==> src/rtl/pll_lock_sequencer.sv <==
// pll_lock_sequencer
//
// Purpose: waits for the PLL LOCK indication to be stable, holds every clock
// domain in reset for a while longer, then releases the domain resets one
// after another (bit 0 first). Any loss of lock seen after synchronisation
// drops all domains back into reset and restarts the whole sequence. Lock
// losses that happen while fully running are counted (saturating).
//
// Ports:
//   clock           - PLL output clock; the only clock in this block
//   rst_n           - synchronous active-low reset
//   lock_in         - raw PLL LOCK, asynchronous to clock
//   clear_count     - synchronous clear of lock_lost_count
//   rst_out         - N_RST active-high domain resets, bit 0 released first
//   ready           - every domain released and lock stable
//   lock_lost_count - saturating count of lock losses seen while running

module pll_lock_sequencer #(
  parameter int N_RST         = 3,
  parameter int GLITCH_FILTER = 4,
  parameter int HOLD_CYCLES   = 16,
  parameter int STAGGER       = 8,
  parameter int CNT_W         = 8
) (
  input  logic             clock,
  input  logic             rst_n,
  input  logic             lock_in,
  input  logic             clear_count,
  output logic [N_RST-1:0] rst_out,
  output logic             ready,
  output logic [CNT_W-1:0] lock_lost_count
);

  // The phase timer is shared by FILTER, HOLD and RELEASE, so it has to
  // hold the largest of the three terminal counts.
  localparam int MAX_FH = (GLITCH_FILTER > HOLD_CYCLES) ? GLITCH_FILTER : HOLD_CYCLES;
  localparam int MAX_T  = (MAX_FH > STAGGER) ? MAX_FH : STAGGER;
  localparam int TW     = $clog2(MAX_T + 1);

  typedef enum logic [2:0] {
    WAIT_LOCK,
    FILTER,
    HOLD,
    RELEASE,
    RUN
  } state_t;

  logic             lock_meta;
  logic             lock_sync;
  state_t           state_q;
  state_t           state_d;
  logic [TW-1:0]    tmr_q;
  logic [TW-1:0]    tmr_d;
  logic [N_RST-1:0] rst_d;
  logic [N_RST-1:0] rst_shifted;
  logic             ready_d;
  logic             lost_inc;
  logic [CNT_W-1:0] lost_d;

  // Shifting the reset vector left by one clears the lowest still-set bit,
  // because released bits always form a contiguous run starting at bit 0.
  assign rst_shifted = rst_out << 1;

  // Next-state logic. A lock loss outside WAIT_LOCK overrides everything and
  // throws away all filter/hold/stagger progress. The timer counts 1..limit;
  // entering a phase loads 1 so the entry edge counts as the first cycle.
  always_comb begin
    state_d  = state_q;
    tmr_d    = tmr_q;
    rst_d    = rst_out;
    ready_d  = ready;
    lost_inc = 1'b0;

    if (state_q != WAIT_LOCK && !lock_sync) begin
      state_d  = WAIT_LOCK;
      tmr_d    = '0;
      rst_d    = '1;
      ready_d  = 1'b0;
      lost_inc = (state_q == RUN);
    end else begin
      case (state_q)
        WAIT_LOCK: begin
          rst_d   = '1;
          ready_d = 1'b0;
          if (lock_sync) begin
            state_d = FILTER;
            tmr_d   = TW'(1);
          end
        end

        FILTER: begin
          if (tmr_q == TW'(GLITCH_FILTER)) begin
            state_d = HOLD;
            tmr_d   = TW'(1);
          end else begin
            tmr_d = tmr_q + TW'(1);
          end
        end

        // HOLD and RELEASE both end by releasing one more domain; when that
        // was the last one, ready rises on the same edge.
        HOLD, RELEASE: begin
          if ((state_q == HOLD    && tmr_q == TW'(HOLD_CYCLES)) ||
              (state_q == RELEASE && tmr_q == TW'(STAGGER))) begin
            rst_d = rst_shifted;
            tmr_d = TW'(1);
            if (rst_shifted == '0) begin
              state_d = RUN;
              ready_d = 1'b1;
            end else begin
              state_d = RELEASE;
            end
          end else begin
            tmr_d = tmr_q + TW'(1);
          end
        end

        RUN: begin
          rst_d   = '0;
          ready_d = 1'b1;
        end

        default: begin
          state_d = WAIT_LOCK;
          tmr_d   = '0;
          rst_d   = '1;
          ready_d = 1'b0;
        end
      endcase
    end
  end

  // Lock-loss counter: a clear coinciding with a new loss leaves exactly
  // that one loss recorded; otherwise increments saturate at all ones.
  always_comb begin
    lost_d = lock_lost_count;
    if (clear_count) begin
      lost_d = lost_inc ? CNT_W'(1) : '0;
    end else if (lost_inc && lock_lost_count != '1) begin
      lost_d = lock_lost_count + CNT_W'(1);
    end
  end

  // All state, including both synchroniser flops, is registered here so the
  // outputs never glitch. Reset also clears the synchroniser, so a lock that
  // was already high is only seen from the first edge after reset lifts.
  always_ff @(posedge clock) begin
    if (!rst_n) begin
      lock_meta       <= 1'b0;
      lock_sync       <= 1'b0;
      state_q         <= WAIT_LOCK;
      tmr_q           <= '0;
      rst_out         <= '1;
      ready           <= 1'b0;
      lock_lost_count <= '0;
    end else begin
      lock_meta       <= lock_in;
      lock_sync       <= lock_meta;
      state_q         <= state_d;
      tmr_q           <= tmr_d;
      rst_out         <= rst_d;
      ready           <= ready_d;
      lock_lost_count <= lost_d;
    end
  end

endmodule

==> config.mk <==
export PLATFORM = ihp-sg13g2
export DESIGN_NAME = pll_lock_sequencer
export DESIGN_NICKNAME = d
export VERILOG_FILES = /design/src/rtl/pll_lock_sequencer.sv
export SDC_FILE = /design/constraint.sdc
export NUM_CORES = 1
export LEC_CHECK = 0
export ABC_CLOCK_PERIOD_IN_PS = 1880
export BUFFER_PORTS_ARGS = -buffer_cell sg13g2_buf_2
export CORE_AREA = 20 20 83 86
export CTS_BUF_LIST = sg13g2_buf_2 sg13g2_buf_4 sg13g2_buf_8
export CTS_CLUSTER_SIZE = 6
export DETAILED_ROUTE_END_ITERATION = 16
export DIE_AREA = 0 0 103 106
export MAX_ROUTING_LAYER = Metal4
export PLACE_DENSITY_LB_ADDON = 0.2
export SKIP_LAST_GASP = 1
export SLEW_MARGIN = 5
export SYNTH_ARGS = -nofsm -noshare
export SYNTH_HDL_FRONTEND = slang
export SYNTH_SLANG_ARGS = --single-unit
==> constraint.sdc <==
create_clock -name clock -period 1.88 [get_ports clock]
set_input_delay 0.376 -clock clock [delete_from_list [all_inputs] [get_ports clock]]
set_output_delay 0.376 -clock clock [all_outputs]
set_load 0.05 [all_outputs]
Word-level counts from Yosys, hierarchy flattened
Cells that the tools add are included.
Storage, ports and cells
  output and inout bits: 12
  register bits: 22
  bits of input ports: 4
Cells by class
  equal/unequal tests: 12
  bitwise gates (word level): 3
  mux-type cells: 18
  reduce and logical (&&, ||, !) cells: 16
  $add $sub $neg: 2
Operators with widths (count)
  $pmux 5 s4: 1
  $mux 8: 2
  $mux 3: 5
  $mux 5: 3
  $pmux 3 s4: 1
  $pmux 3 s3: 1
  $add 8x1->8 const B: 1
  $ne 2x2->1 const B: 4
  $ne 8x8->1 const B: 1
  $eq 3x2->1 const B: 2
  $logic_not 3->1: 2
  $add 5x1->5 const B: 1
  $eq 5x3->1 const B: 1
  $eq 5x4->1 const B: 1
  $eq 5x5->1 const B: 1
  $logic_and 1x1->1: 4
  $mux 1: 4
  $reduce_and 2->1: 2
  $reduce_and 4->1: 1
  $reduce_or 2->1: 2
  $eq 3x1->1 const B: 1
  $eq 3x3->1 const B: 1
  $not 1->1: 3
  $pmux 1 s3: 1
  5 further kinds: 5

Longest topological paths before layout
Gate-level depths: netlist (run 1).
  depth after elaboration: 6
  mapped depth: 7

Least setup slack after synthesis (run 1)
OpenSTA, ideal clock, no wires.
  path type: register -> register
  from: register lock_lost_count[1]
  to: register lock_lost_count[6]
  buffers on the path: 0
  library setup time: 126 ps
  path slack: 735 ps
  period minus slack after synthesis: 1145 ps
  data arrival time: 1019 ps
  cell stages (with the launch flop): 6
  path through: dfrbpq_1 -> nand3_1 -> nor4_2 -> nand3_1 -> mux2_1 -> nor2b_1
Between the ends
  cells in the longest elaborated chain, start to end: 3
Ends and longest elaborated chain
  start: declaration: RTL line 31  | output logic [CNT_W-1:0] lock_lost_count
  start signal: assignment: RTL line 163  | lock_lost_count <= lost_d;
  $add 8x1->8 / $ne 8x8->1 (equally long branches): RTL line 140, 139
  $mux 8 / $logic_and 1x1->1 (equally long branches): RTL line 139  | end else if (lost_inc && lock_lost_count != '1) begin
  $mux 8 / $reduce_bool 2->1 (equally long branches)
Several ways; a longest one is shown, not always the timed one. The select of a mux whose other input is x is not followed.
A chain may end at the register's enable or synchronous reset.

Worst setup path after layout (run 1)
  from: register state_q[2]
  to: register lock_lost_count[6]
Between the ends
  cells in the longest elaborated chain, start to end: 5
Ends and longest elaborated chain
  start: declaration: RTL line 50  | state_t state_q;
  start signal: assignment: RTL line 159  | state_q <= state_d;
  $reduce_bool 3->1: RTL line 74  | if (state_q != WAIT_LOCK && !lock_sync) begin
  $logic_and 1x1->1: RTL line 74
  $mux 1 (*): RTL line 74
  $logic_and 1x1->1 (*): RTL line 139
  $reduce_bool 2->1 (no source line) (*)
Every way passes the cells marked *; elsewhere a longest branch is shown, timed or not.

==> flow_summary.ini, run 1 <==
[run_status]
status = completed

[placed_design]
io_buffers = 15
place.gp.congestion = 0.582
place_hpwl_mm = 2.57

[floorplan]
die-area_sq_mm = 0.0109
initial_core_util = 0.588
tapCellCount = 0
die_h_um = 106
die_x_um = 103
fp-row-count = 16
io-pin-count = 16
core_area_sq_mm = 0.00377

[sta]
max_slew_margin = 0.873
worst_pin_slew_ps = 318
rsz0062_at_grt = no
setup_viol = 0
fin_skew_ps = 5.42
fmax_mhz = 809
fin_crit_ps = 1240
tns_ps = 0
drv_fanout = 0
whs_ps = 289
drv_slew = 0
hold_viol = 0
fin_crit_sh = 0.657

[routing]
drt_wl_total_mm = 3.28
route.antenna.remaining_nets = 0
drc = 0
vias = 1016
routedWlPerCell_um = 17.6
drtPass1Iterations = 4
routed_via_density = 5.46
drt-initial-drc-count = 39

[synthesis]
synth_cells = 142
yosys_most_used_dff = dfrbpq_1
synth_top_area_frac = 0.486
synth_area_leaders = dfrbpq_1, nor2_1, nand2_1
yosys_register_bits = 22
synth.distinct_cells = 34
yosys_warnings = 1
yosysSeqAreaShare = 0.486
syn-cell-area_sq_mm = 0.00222
synth_top_cell_by_area = dfrbpq_1
avgSynthCellArea_sq_um = 15.6

[layout]
drive_gt1_frac = 0.134
areaGrowthSynthToFinish_pct = 14.8
fill_cells = 196
nets = 190
antenna_cells = 0

[clock_tree]
root_buffer = buf_2
insertion_delay_ps = 200
cts_max_level = 2
numCtsBuffers = 5
clkSlewWorstSetupHoldPaths_ps = 70
cts_tree = built
cts_resized = 0
cts_setup_buffers = 0
clkSinkCount = 22
cts_hold_buf = 0
clk_path_buf_depth = 2

[min_path]
hold_class = register to register

[worst_setup_path]
r2r_setup_slack_ps = 640
worst_ep_arrival_time_ps = 1310
crit_path_start = state_q[2]$_SDFFE_PP0P_
critical_path_class = register to register
critical_path.endpoint = lock_lost_count[6]$_SDFFE_PN0P_
cp.required_ps = 1950
r2r_cells = 6
worst_setup_path_start_kind = register
endpoint_kind = register
rr_endpoint = lock_lost_count[6]$_SDFFE_PN0P_
r2r-start = state_q[2]$_SDFFE_PP0P_
crit_fanout = 8

[global_route]
grt.total_usage = 0.0671
antenna_found_initial = 0
grt_max_degree = 9
grt_pass1_vias = 1036
overflow = 0
grt_pass1_wl_mm = 5.62

[power_and_ir_drop]
vdd_drop_max_mv = 2.83
power.leakage_nw = 84.0
p_sw_w = 0.000222
clkPwrFrac = 0.155
powerDensity_mw_per_mm2 = 391
combPwrFrac = 0.182
pwr-share-seq = 0.663
swShare = 0.223
intPower_w = 0.000774

[job]
cap_violations = 0
[flip-flops by register name, summed over array words and instances (netlist names)]
name / flops
lock_lost_count: 8
tmr_q: 5
rst_out: 3
state_q: 3
lock_meta: 1
lock_sync: 1
ready: 1
[placed cells by master (no fill, tap or decap), types with 2 or more instances in the layout]
cell and n:
a21o_1 3, a21oi_1 8, a221oi_1 2, a22oi_1 2, and2_1 7, buf_1 6
buf_2 20, dfrbpq_1 22, inv_1 13, nand2_1 12, nand2b_1 6, nand3_1 7
nand4_1 4, nor2_1 14, nor2b_1 3, nor3_1 7, nor4_1 2, o21ai_1 9
tiehi 22, xnor2_1 3, xor2_1 2
[stage by stage]
step                      setup WS (ps)  cells  instance area, sq um  total power (W)   util
after floorplan                     735    163                  2370         0.000814      -
after detailed placement            669    179                  2490         0.000853  0.660
final                               644    186                  2550         0.000996  0.675
after global routing                525    186                  2550          0.00104  0.675
after CTS                           640    186                  2550          0.00100  0.675
after global placement              706    179                  2490         0.000850  0.660
[worst max-delay path, cell delays in order (launching register included)]
cell and delay [ps]:
dfrbpq_1 260, buf_1 170, nand2b_1 120, nor4_2 190
nand3_1 130, mux2_1 150, nor2b_1 90
[power by group through the flow]
| stage | combinational, W | clock [W] | sequential (W) |
|---|---|---|---|
| 2_1_floorplan | 0.000135 | 0 | 0.000679 |
| 3_3_place_gp | 0.000178 | 0 | 0.000672 |
| 3_5_place_dp | 0.000180 | 0 | 0.000673 |
| 4_1_cts | 0.000181 | 0.000160 | 0.000660 |
| 5_1_grt | 0.000202 | 0.000179 | 0.000660 |
| 6_report | 0.000181 | 0.000155 | 0.000661 |
[per-layer routing]
metal   track usage  wire length, um  up-vias  share of wire
Metal1            -                -      565              -
Metal2        0.122             1810      433           0.55
Metal3       0.0757             1380       18           0.42
Metal4            0               90        0          0.027
Metal5            -                0        -              0
[Yosys cell counts, types with 3 or more instances]
library cell / instances
a21oi_1: 8
nor3_1: 7
buf_1: 3
nor2_1: 14
o21ai_1: 9
inv_1: 11
a21o_1: 3
nor2b_1: 3
nand2_1: 12
nand2b_1: 6
nand4_1: 4
nand3_1: 7
xnor2_1: 3
and2_1: 7
dfrbpq_1: 22
[worst min-delay path by stage]
stage | startpoint | endpoint | slack (ps) | cells past startpoint
2_1_floorplan | lock_meta$_SDFF_PN0_ | lock_sync$_SDFF_PN0_ | 250 | 1
3_3_place_gp | lock_meta$_SDFF_PN0_ | lock_sync$_SDFF_PN0_ | 260 | 1
3_5_place_dp | lock_meta$_SDFF_PN0_ | lock_sync$_SDFF_PN0_ | 270 | 1
4_1_cts | lock_meta$_SDFF_PN0_ | lock_sync$_SDFF_PN0_ | 300 | 1
5_1_grt | lock_in | lock_meta$_SDFF_PN0_ | 300 | 2
6_report | lock_meta$_SDFF_PN0_ | lock_sync$_SDFF_PN0_ | 290 | 1
[kinds of logic (layout without fill, tap and decap cells)]
| group | after synthesis | after routing | synth area share |
|---|---|---|---|
| xor gates and xnor gates | 5 | 5 | 0.0327 |
| muxes | 2 | 2 | 0.0172 |
| and+or+nand+nor | 71 | 71 | 0.291 |
| buffers and inverters | 16 | 39 | 0.0540 |
| AOI/OAI and AO/OA | 25 | 25 | 0.116 |
| other | 1 | 22 | 0.00327 |
| DFF | 22 | 22 | 0.486 |
[area by class of cell]
cell class	instances	area (sq um)	share of cell area
clock buffer	5	45.4	0.0178
clock inverter	2	10.9	0.00427
inverter	11	59.9	0.0235
multi-input combinational	103	1010	0.398
sequential	22	1080	0.423
tie	22	160	0.0627
timing repair buffer	21	180	0.0705
Note: power is estimated with default switching activity, not from simulation.
==> inputs of run 2 (changes only) <==
--- a/config.mk
+++ b/config.mk
@@ -5,13 +5,13 @@
 export SDC_FILE = /design/constraint.sdc
 export NUM_CORES = 1
 export LEC_CHECK = 0
-export ABC_CLOCK_PERIOD_IN_PS = 1880
+export ABC_CLOCK_PERIOD_IN_PS = 1050
 export BUFFER_PORTS_ARGS = -buffer_cell sg13g2_buf_2
-export CORE_AREA = 20 20 83 86
+export CORE_MARGIN = 20
+export CORE_UTILIZATION = 53
 export CTS_BUF_LIST = sg13g2_buf_2 sg13g2_buf_4 sg13g2_buf_8
 export CTS_CLUSTER_SIZE = 6
 export DETAILED_ROUTE_END_ITERATION = 16
-export DIE_AREA = 0 0 103 106
 export MAX_ROUTING_LAYER = Metal4
 export PLACE_DENSITY_LB_ADDON = 0.2
 export SKIP_LAST_GASP = 1
==> constraint.sdc (replaced) <==
create_clock -name clock -period 1.05 [get_ports clock]
set_input_delay 0.21 -clock clock [delete_from_list [all_inputs] [get_ports clock]]
set_output_delay 0.21 -clock clock [all_outputs]
set_load 0.05 [all_outputs]
==> flow_summary.ini, run 2 (same netlist as run 1, synthesis figures left out) <==
[layout]
top_regs = lock_lost_count: 8 flops, tmr_q: 5 flops
largest_register = lock_lost_count
final_cell_mix = buf_2, tiehi, buf_1
design_area_sq_mm = 0.00280
largest_register_ffs = 8
antenna_cells = 0
final_common_cell = buf_2
final_util = 0.719
areaGrowthSynthToFinish_pct = 26.1
drive_gt1_frac = 0.242
instances_no_fill = 207
nets = 210

[worst_setup_path]
crit_fanout = 7
r2r-start = state_q[0]$_SDFFE_PP0P_
worst_setup_path_start_kind = register
critical_path_class = register to register
critical_path.endpoint = state_q[1]$_SDFFE_PP0P_
cp_cell_sequence = or2_2 -> buf_1 -> nand2b_1 -> a21oi_2 -> or2_1 -> and4_1
slowest_stage = dfrbpq_2
endpoint_kind = register
critPathMaxStageDelay_ps = 220
path_delay_family = simple AND/OR/NAND/NOR gates
cp_num_cells = 6
cp.required_ps = 1130
rr_endpoint = state_q[1]$_SDFFE_PP0P_
worst_ep_arrival_time_ps = 1150
crit_buf_inv = 1
r2r_cells = 6
r2r_setup_slack_ps = -30
crit_path_start = state_q[0]$_SDFFE_PP0P_

[power_and_ir_drop]
vdd_drop_max_mv = 7.81
powerDensity_mw_per_mm2 = 697
power.leakage_nw = 79.0

[placed_design]
placed_area_sq_mm = 0.00257
dp.cells = 189
pre_cts_slack_ps = 23.7
io_buffers = 15
place.gp.congestion = 0.582
place_hpwl_mm = 2.90

[routing]
drt_wl_total_mm = 3.96
drtPass1Iterations = 4
routed_via_density = 5.50
route.antenna.remaining_nets = 0
vias = 1138
routedWlPerCell_um = 19.1
drc = 0
drt-initial-drc-count = 53

[run_status]
status = finished, violations left
violations = setup timing

[floorplan]
tapCellCount = 0
core_area_sq_mm = 0.00389
io-pin-count = 16
die-area_sq_mm = 0.0110
die_x_um = 105
die_h_um = 105
initial_core_util = 0.570
fp-row-count = 16

[sta]
setup_ws_ps = -27.9
setup_viol = 3
whs_ps = 167
hold_viol = 0
fin_crit_ps = 1080
rsz0062_at_grt = yes
fmax_mhz = 928
drv_fanout = 0
fin_crit_sh = 1.03
drv_slew = 0
worst_pin_slew_ps = 335
max_slew_margin = 0.866
fin_skew_ps = 16.6

[clock_tree]
clkSlewWorstSetupHoldPaths_ps = 80
cts_max_level = 2
clk_path_buf_depth = 2
root_buffer = buf_2
cts_hold_buf = 0
cts_tree = built
clkSinkCount = 22
insertion_delay_ps = 200
numCtsBuffers = 5

[global_route]
grt_pass1_wl_mm = 6.44
grt_max_degree = 9
grt.total_usage = 0.0731
antenna_found_initial = 0
overflow = 0
grt_pass1_vias = 1094

[job]
cap_violations = 0

[min_path]
hold_class = input pin to register
==> run 2: cell types whose count changed in the layout (fill, tap and decap cells not counted), moves of 2 or more <==
| cell | delta |
|---|---|
| nor2_1 | -2 |
| a21oi_2 | +2 |
| nor2_2 | +2 |
| a21oi_1 | -2 |
| buf_2 | +6 |
| dfrbpq_1 | -8 |
| nor3_2 | +3 |
| nor3_1 | -3 |
| buf_1 | +14 |
| dfrbpq_2 | +8 |
==> run 2: per-layer routing <==
| metal | GRT usage | routed length [um] | vias to the layer above |
|---|---|---|---|
| Metal2 | 0.145 | 2340 | 513 |
| Metal3 | 0.0740 | 1560 | 19 |
| Metal1 | - | - | 606 |
| Metal5 | - | 0 | - |
| Metal4 | 0 | 67 | 0 |
==> run 2: worst min path at each step <==
stage / from / end / slack [ps] / cells past startpoint
2_1_floorplan: lock_meta$_SDFF_PN0_ / lock_sync$_SDFF_PN0_ / 250 / 1
3_3_place_gp: lock_meta$_SDFF_PN0_ / lock_sync$_SDFF_PN0_ / 250 / 1
3_5_place_dp: lock_meta$_SDFF_PN0_ / lock_sync$_SDFF_PN0_ / 260 / 1
4_1_cts: lock_in / lock_meta$_SDFF_PN0_ / 170 / 2
5_1_grt: lock_in / lock_meta$_SDFF_PN0_ / 160 / 2
6_report: lock_in / lock_meta$_SDFF_PN0_ / 170 / 2
==> run 2: area by class of cell <==
| class | instances | area (sq um) |
|---|---|---|
| clock buffer | 6 | 54.4 |
| clock inverter | 2 | 10.9 |
| fill | 198 | 1090 |
| inverter | 11 | 59.9 |
| multi-input combinational | 103 | 1070 |
| sequential | 22 | 1090 |
| tie | 22 | 160 |
| timing repair buffer | 41 | 350 |
==> run 2: worst reg2reg max path, delay by kind of cell, from the launching register on <==
family / cells / stage delay (ps)
AOI/OAI and AO/OA: 1 / 150
DFF: 1 / 220
buffers and inverters: 1 / 80
and+or+nand+nor: 4 / 500
==> run 2: repair_timing <==
action,4_1_cts,5_1_grt
setup buffers,3,7
gates resized for setup,3,15
setup endpoints to repair,3,17
pin swaps,3,13
==> run 2: metrics by stage <==
step                setup TNS [ps]  total power, W
finish                       -55.9         0.00195
global route                  -732         0.00202
CTS                              0         0.00186
detailed placement               0         0.00155
global placement                 0         0.00154
floorplan                        0         0.00146
==> run 2: power breakdown <==
part | total, W | internal [W] | switching (W)
clock | 0.000304 | 0.000119 | 0.000185
combinational | 0.000467 | 0.000209 | 0.000258
sequential | 0.00118 | 0.00116 | 0.0000194
total | 0.00195 | 0.00149 | 0.000462
==> inputs of run 3 (changes only) <==
--- a/config.mk
+++ b/config.mk
@@ -5,7 +5,8 @@
 export SDC_FILE = /design/constraint.sdc
 export NUM_CORES = 1
 export LEC_CHECK = 0
-export ABC_CLOCK_PERIOD_IN_PS = 1050
+export ABC_AREA = 1
+export ABC_CLOCK_PERIOD_IN_PS = 910
 export BUFFER_PORTS_ARGS = -buffer_cell sg13g2_buf_2
 export CORE_MARGIN = 20
 export CORE_UTILIZATION = 53
==> constraint.sdc (replaced) <==
create_clock -name clock -period 0.91 [get_ports clock]
set_input_delay 0.182 -clock clock [delete_from_list [all_inputs] [get_ports clock]]
set_output_delay 0.182 -clock clock [all_outputs]
set_load 0.05 [all_outputs]
==> flow_summary.ini, run 3 <==
[clock_tree]
clkSlewWorstSetupHoldPaths_ps = 70
numCtsBuffers = 5
root_buffer = buf_2
clkSinkCount = 22
insertion_delay_ps = 210
clk_path_buf_depth = 2
cts_tree = built
cts_max_level = 2

[global_route]
antenna_found_initial = 0
grt_pass1_wl_mm = 7.32
overflow = 0
grt_pass1_vias = 1215
grt_max_degree = 8
grt.total_usage = 0.0882

[synthesis]
syn-cell-area_sq_mm = 0.00208
yosys_register_bits = 22
synth_commonest_cells = inv_1, nand2_1, dfrbpq_1
yosys_warnings = 1
yosys_most_used_dff = dfrbpq_1
yosysMostFrequentCell = inv_1
synth_cells = 145
synth.distinct_cells = 20
avgSynthCellArea_sq_um = 14.3
synth_area_leaders = dfrbpq_1, nand2_1, a21oi_1
synth_top_cell_by_area = dfrbpq_1
synth_top_area_frac = 0.518
yosysSeqAreaShare = 0.518

[floorplan]
io-pin-count = 16
core_area_sq_mm = 0.00354
tapCellCount = 0
die_h_um = 103
fp-row-count = 15
die_x_um = 103
die-area_sq_mm = 0.0105
initial_core_util = 0.588

[routing]
routedWlPerCell_um = 24.9
drt_wl_total_mm = 6.06
route.antenna.remaining_nets = 0
vias = 1435
drtPass1Iterations = 4
routed_via_density = 5.91
drt-initial-drc-count = 229
drc = 0

[sta]
fin_crit_ps = 1230
fmax_mhz = 812
drv_slew = 0
setup_ws_ps = -321
worst_pin_slew_ps = 277
whs_ps = 116
max_slew_margin = 0.890
rsz0062_at_grt = yes
fin_crit_sh = 1.35
fin_skew_ps = 5.02
drv_fanout = 0
setup_viol = 20
hold_viol = 0

[placed_design]
io_buffers = 15
dp.cells = 219
place_hpwl_mm = 3.40
place.gp.congestion = 0.586

[layout]
drive_gt1_frac = 0.321
instances_no_fill = 243
top_regs = lock_lost_count: 8 flops, tmr_q: 5 flops
final_util = 0.874
areaGrowthSynthToFinish_pct = 48.8
final_cell_mix = buf_1, buf_2, inv_1, tiehi, nand2_1
largest_register_ffs = 8
nets = 246
antenna_cells = 0
largest_register = lock_lost_count
final_common_cell = buf_1

[job]
cap_violations = 0

[worst_setup_path]
cp.required_ps = 990
endpoint_kind = register
critical_path_class = register to register
crit_fanout = 7
worst_ep_arrival_time_ps = 1310
worst_setup_path_start_kind = register
r2r_cells = 7

[min_path]
hold_depth = 3
hold_class = input pin to register

[run_status]
violations = setup timing
status = finished, violations left

[power_and_ir_drop]
vdd_drop_max_mv = 9.69
powerDensity_mw_per_mm2 = 938
power.leakage_nw = 52.9
[run 3: worst paths after layout]
kind	to	from	slack, ps
max	lock_lost_count[4]$_SDFFE_PN0P_	lock_lost_count[0]$_SDFFE_PN0P_	-320
min	lock_meta$_SDFF_PN0_	lock_in	120
max reg2reg	lock_lost_count[4]$_SDFFE_PN0P_	lock_lost_count[0]$_SDFFE_PN0P_	-320
min reg2reg	lock_sync$_SDFF_PN0_	lock_meta$_SDFF_PN0_	270
[run 3: stage by stage]
step	instance area [sq um]	total power [W]	worst slack, ps	TNS [ps]
finish	3090	0.00290	-321	-4010
global route	3090	0.00300	-351	-4780
CTS	2880	0.00262	-162	-1870
detailed placement	2680	0.00218	-173	-1900
global placement	2680	0.00214	-118	-1060
floorplan	2270	0.00194	-215	-1530
[run 3: critical path, stage by stage (launching register included)]
cell and delay, ps:
dfrbpq_2 210, nand3_1 170, nor3_2 130, nand4_1 170, nand2_2 150, buf_1 110, o21ai_1 70, a21oi_1 100
[run 3: what timing repair did]
| action | in CTS | in global routing |
|---|---|---|
| setup buffers | 7 | 11 |
| pin swaps | 13 | 14 |
| setup endpoints to repair | 20 | 20 |
| hold buffers | 0 | 0 |
| gates resized for setup | 17 | 24 |
[run 3: kinds of logic after synthesis]
| family | share of synthesized area |
|---|---|
| XOR/XNOR | 0.0140 |
| AO/OA/AOI/OAI | 0.127 |
| buffers and inverters | 0.0689 |
| flip-flops | 0.518 |
| AND/OR/NAND/NOR | 0.269 |
| other | 0.00349 |
[run 3: final cells by class]
cell class,count,area [sq um]
sequential,22,1090
clock buffer,6,54.4
fill,110,445
timing repair buffer,70,617
tie,22,160
multi-input combinational,96,1000
clock inverter,2,10.9
inverter,25,160
[run 3: layer usage]
layer | vias up | wire (um) | global-route usage
Metal4 | 0 | 828 | 0.00457
Metal2 | 659 | 3040 | 0.178
Metal1 | 666 | - | -
Metal5 | - | 0 | -
Metal3 | 110 | 2190 | 0.0834
[run 3: where the power goes]
part           total, W  internal [W]  switching [W]
logic           0.00104      0.000415       0.000621
clock network  0.000368      0.000138       0.000231
registers       0.00150       0.00144      0.0000541
total           0.00290       0.00199       0.000906
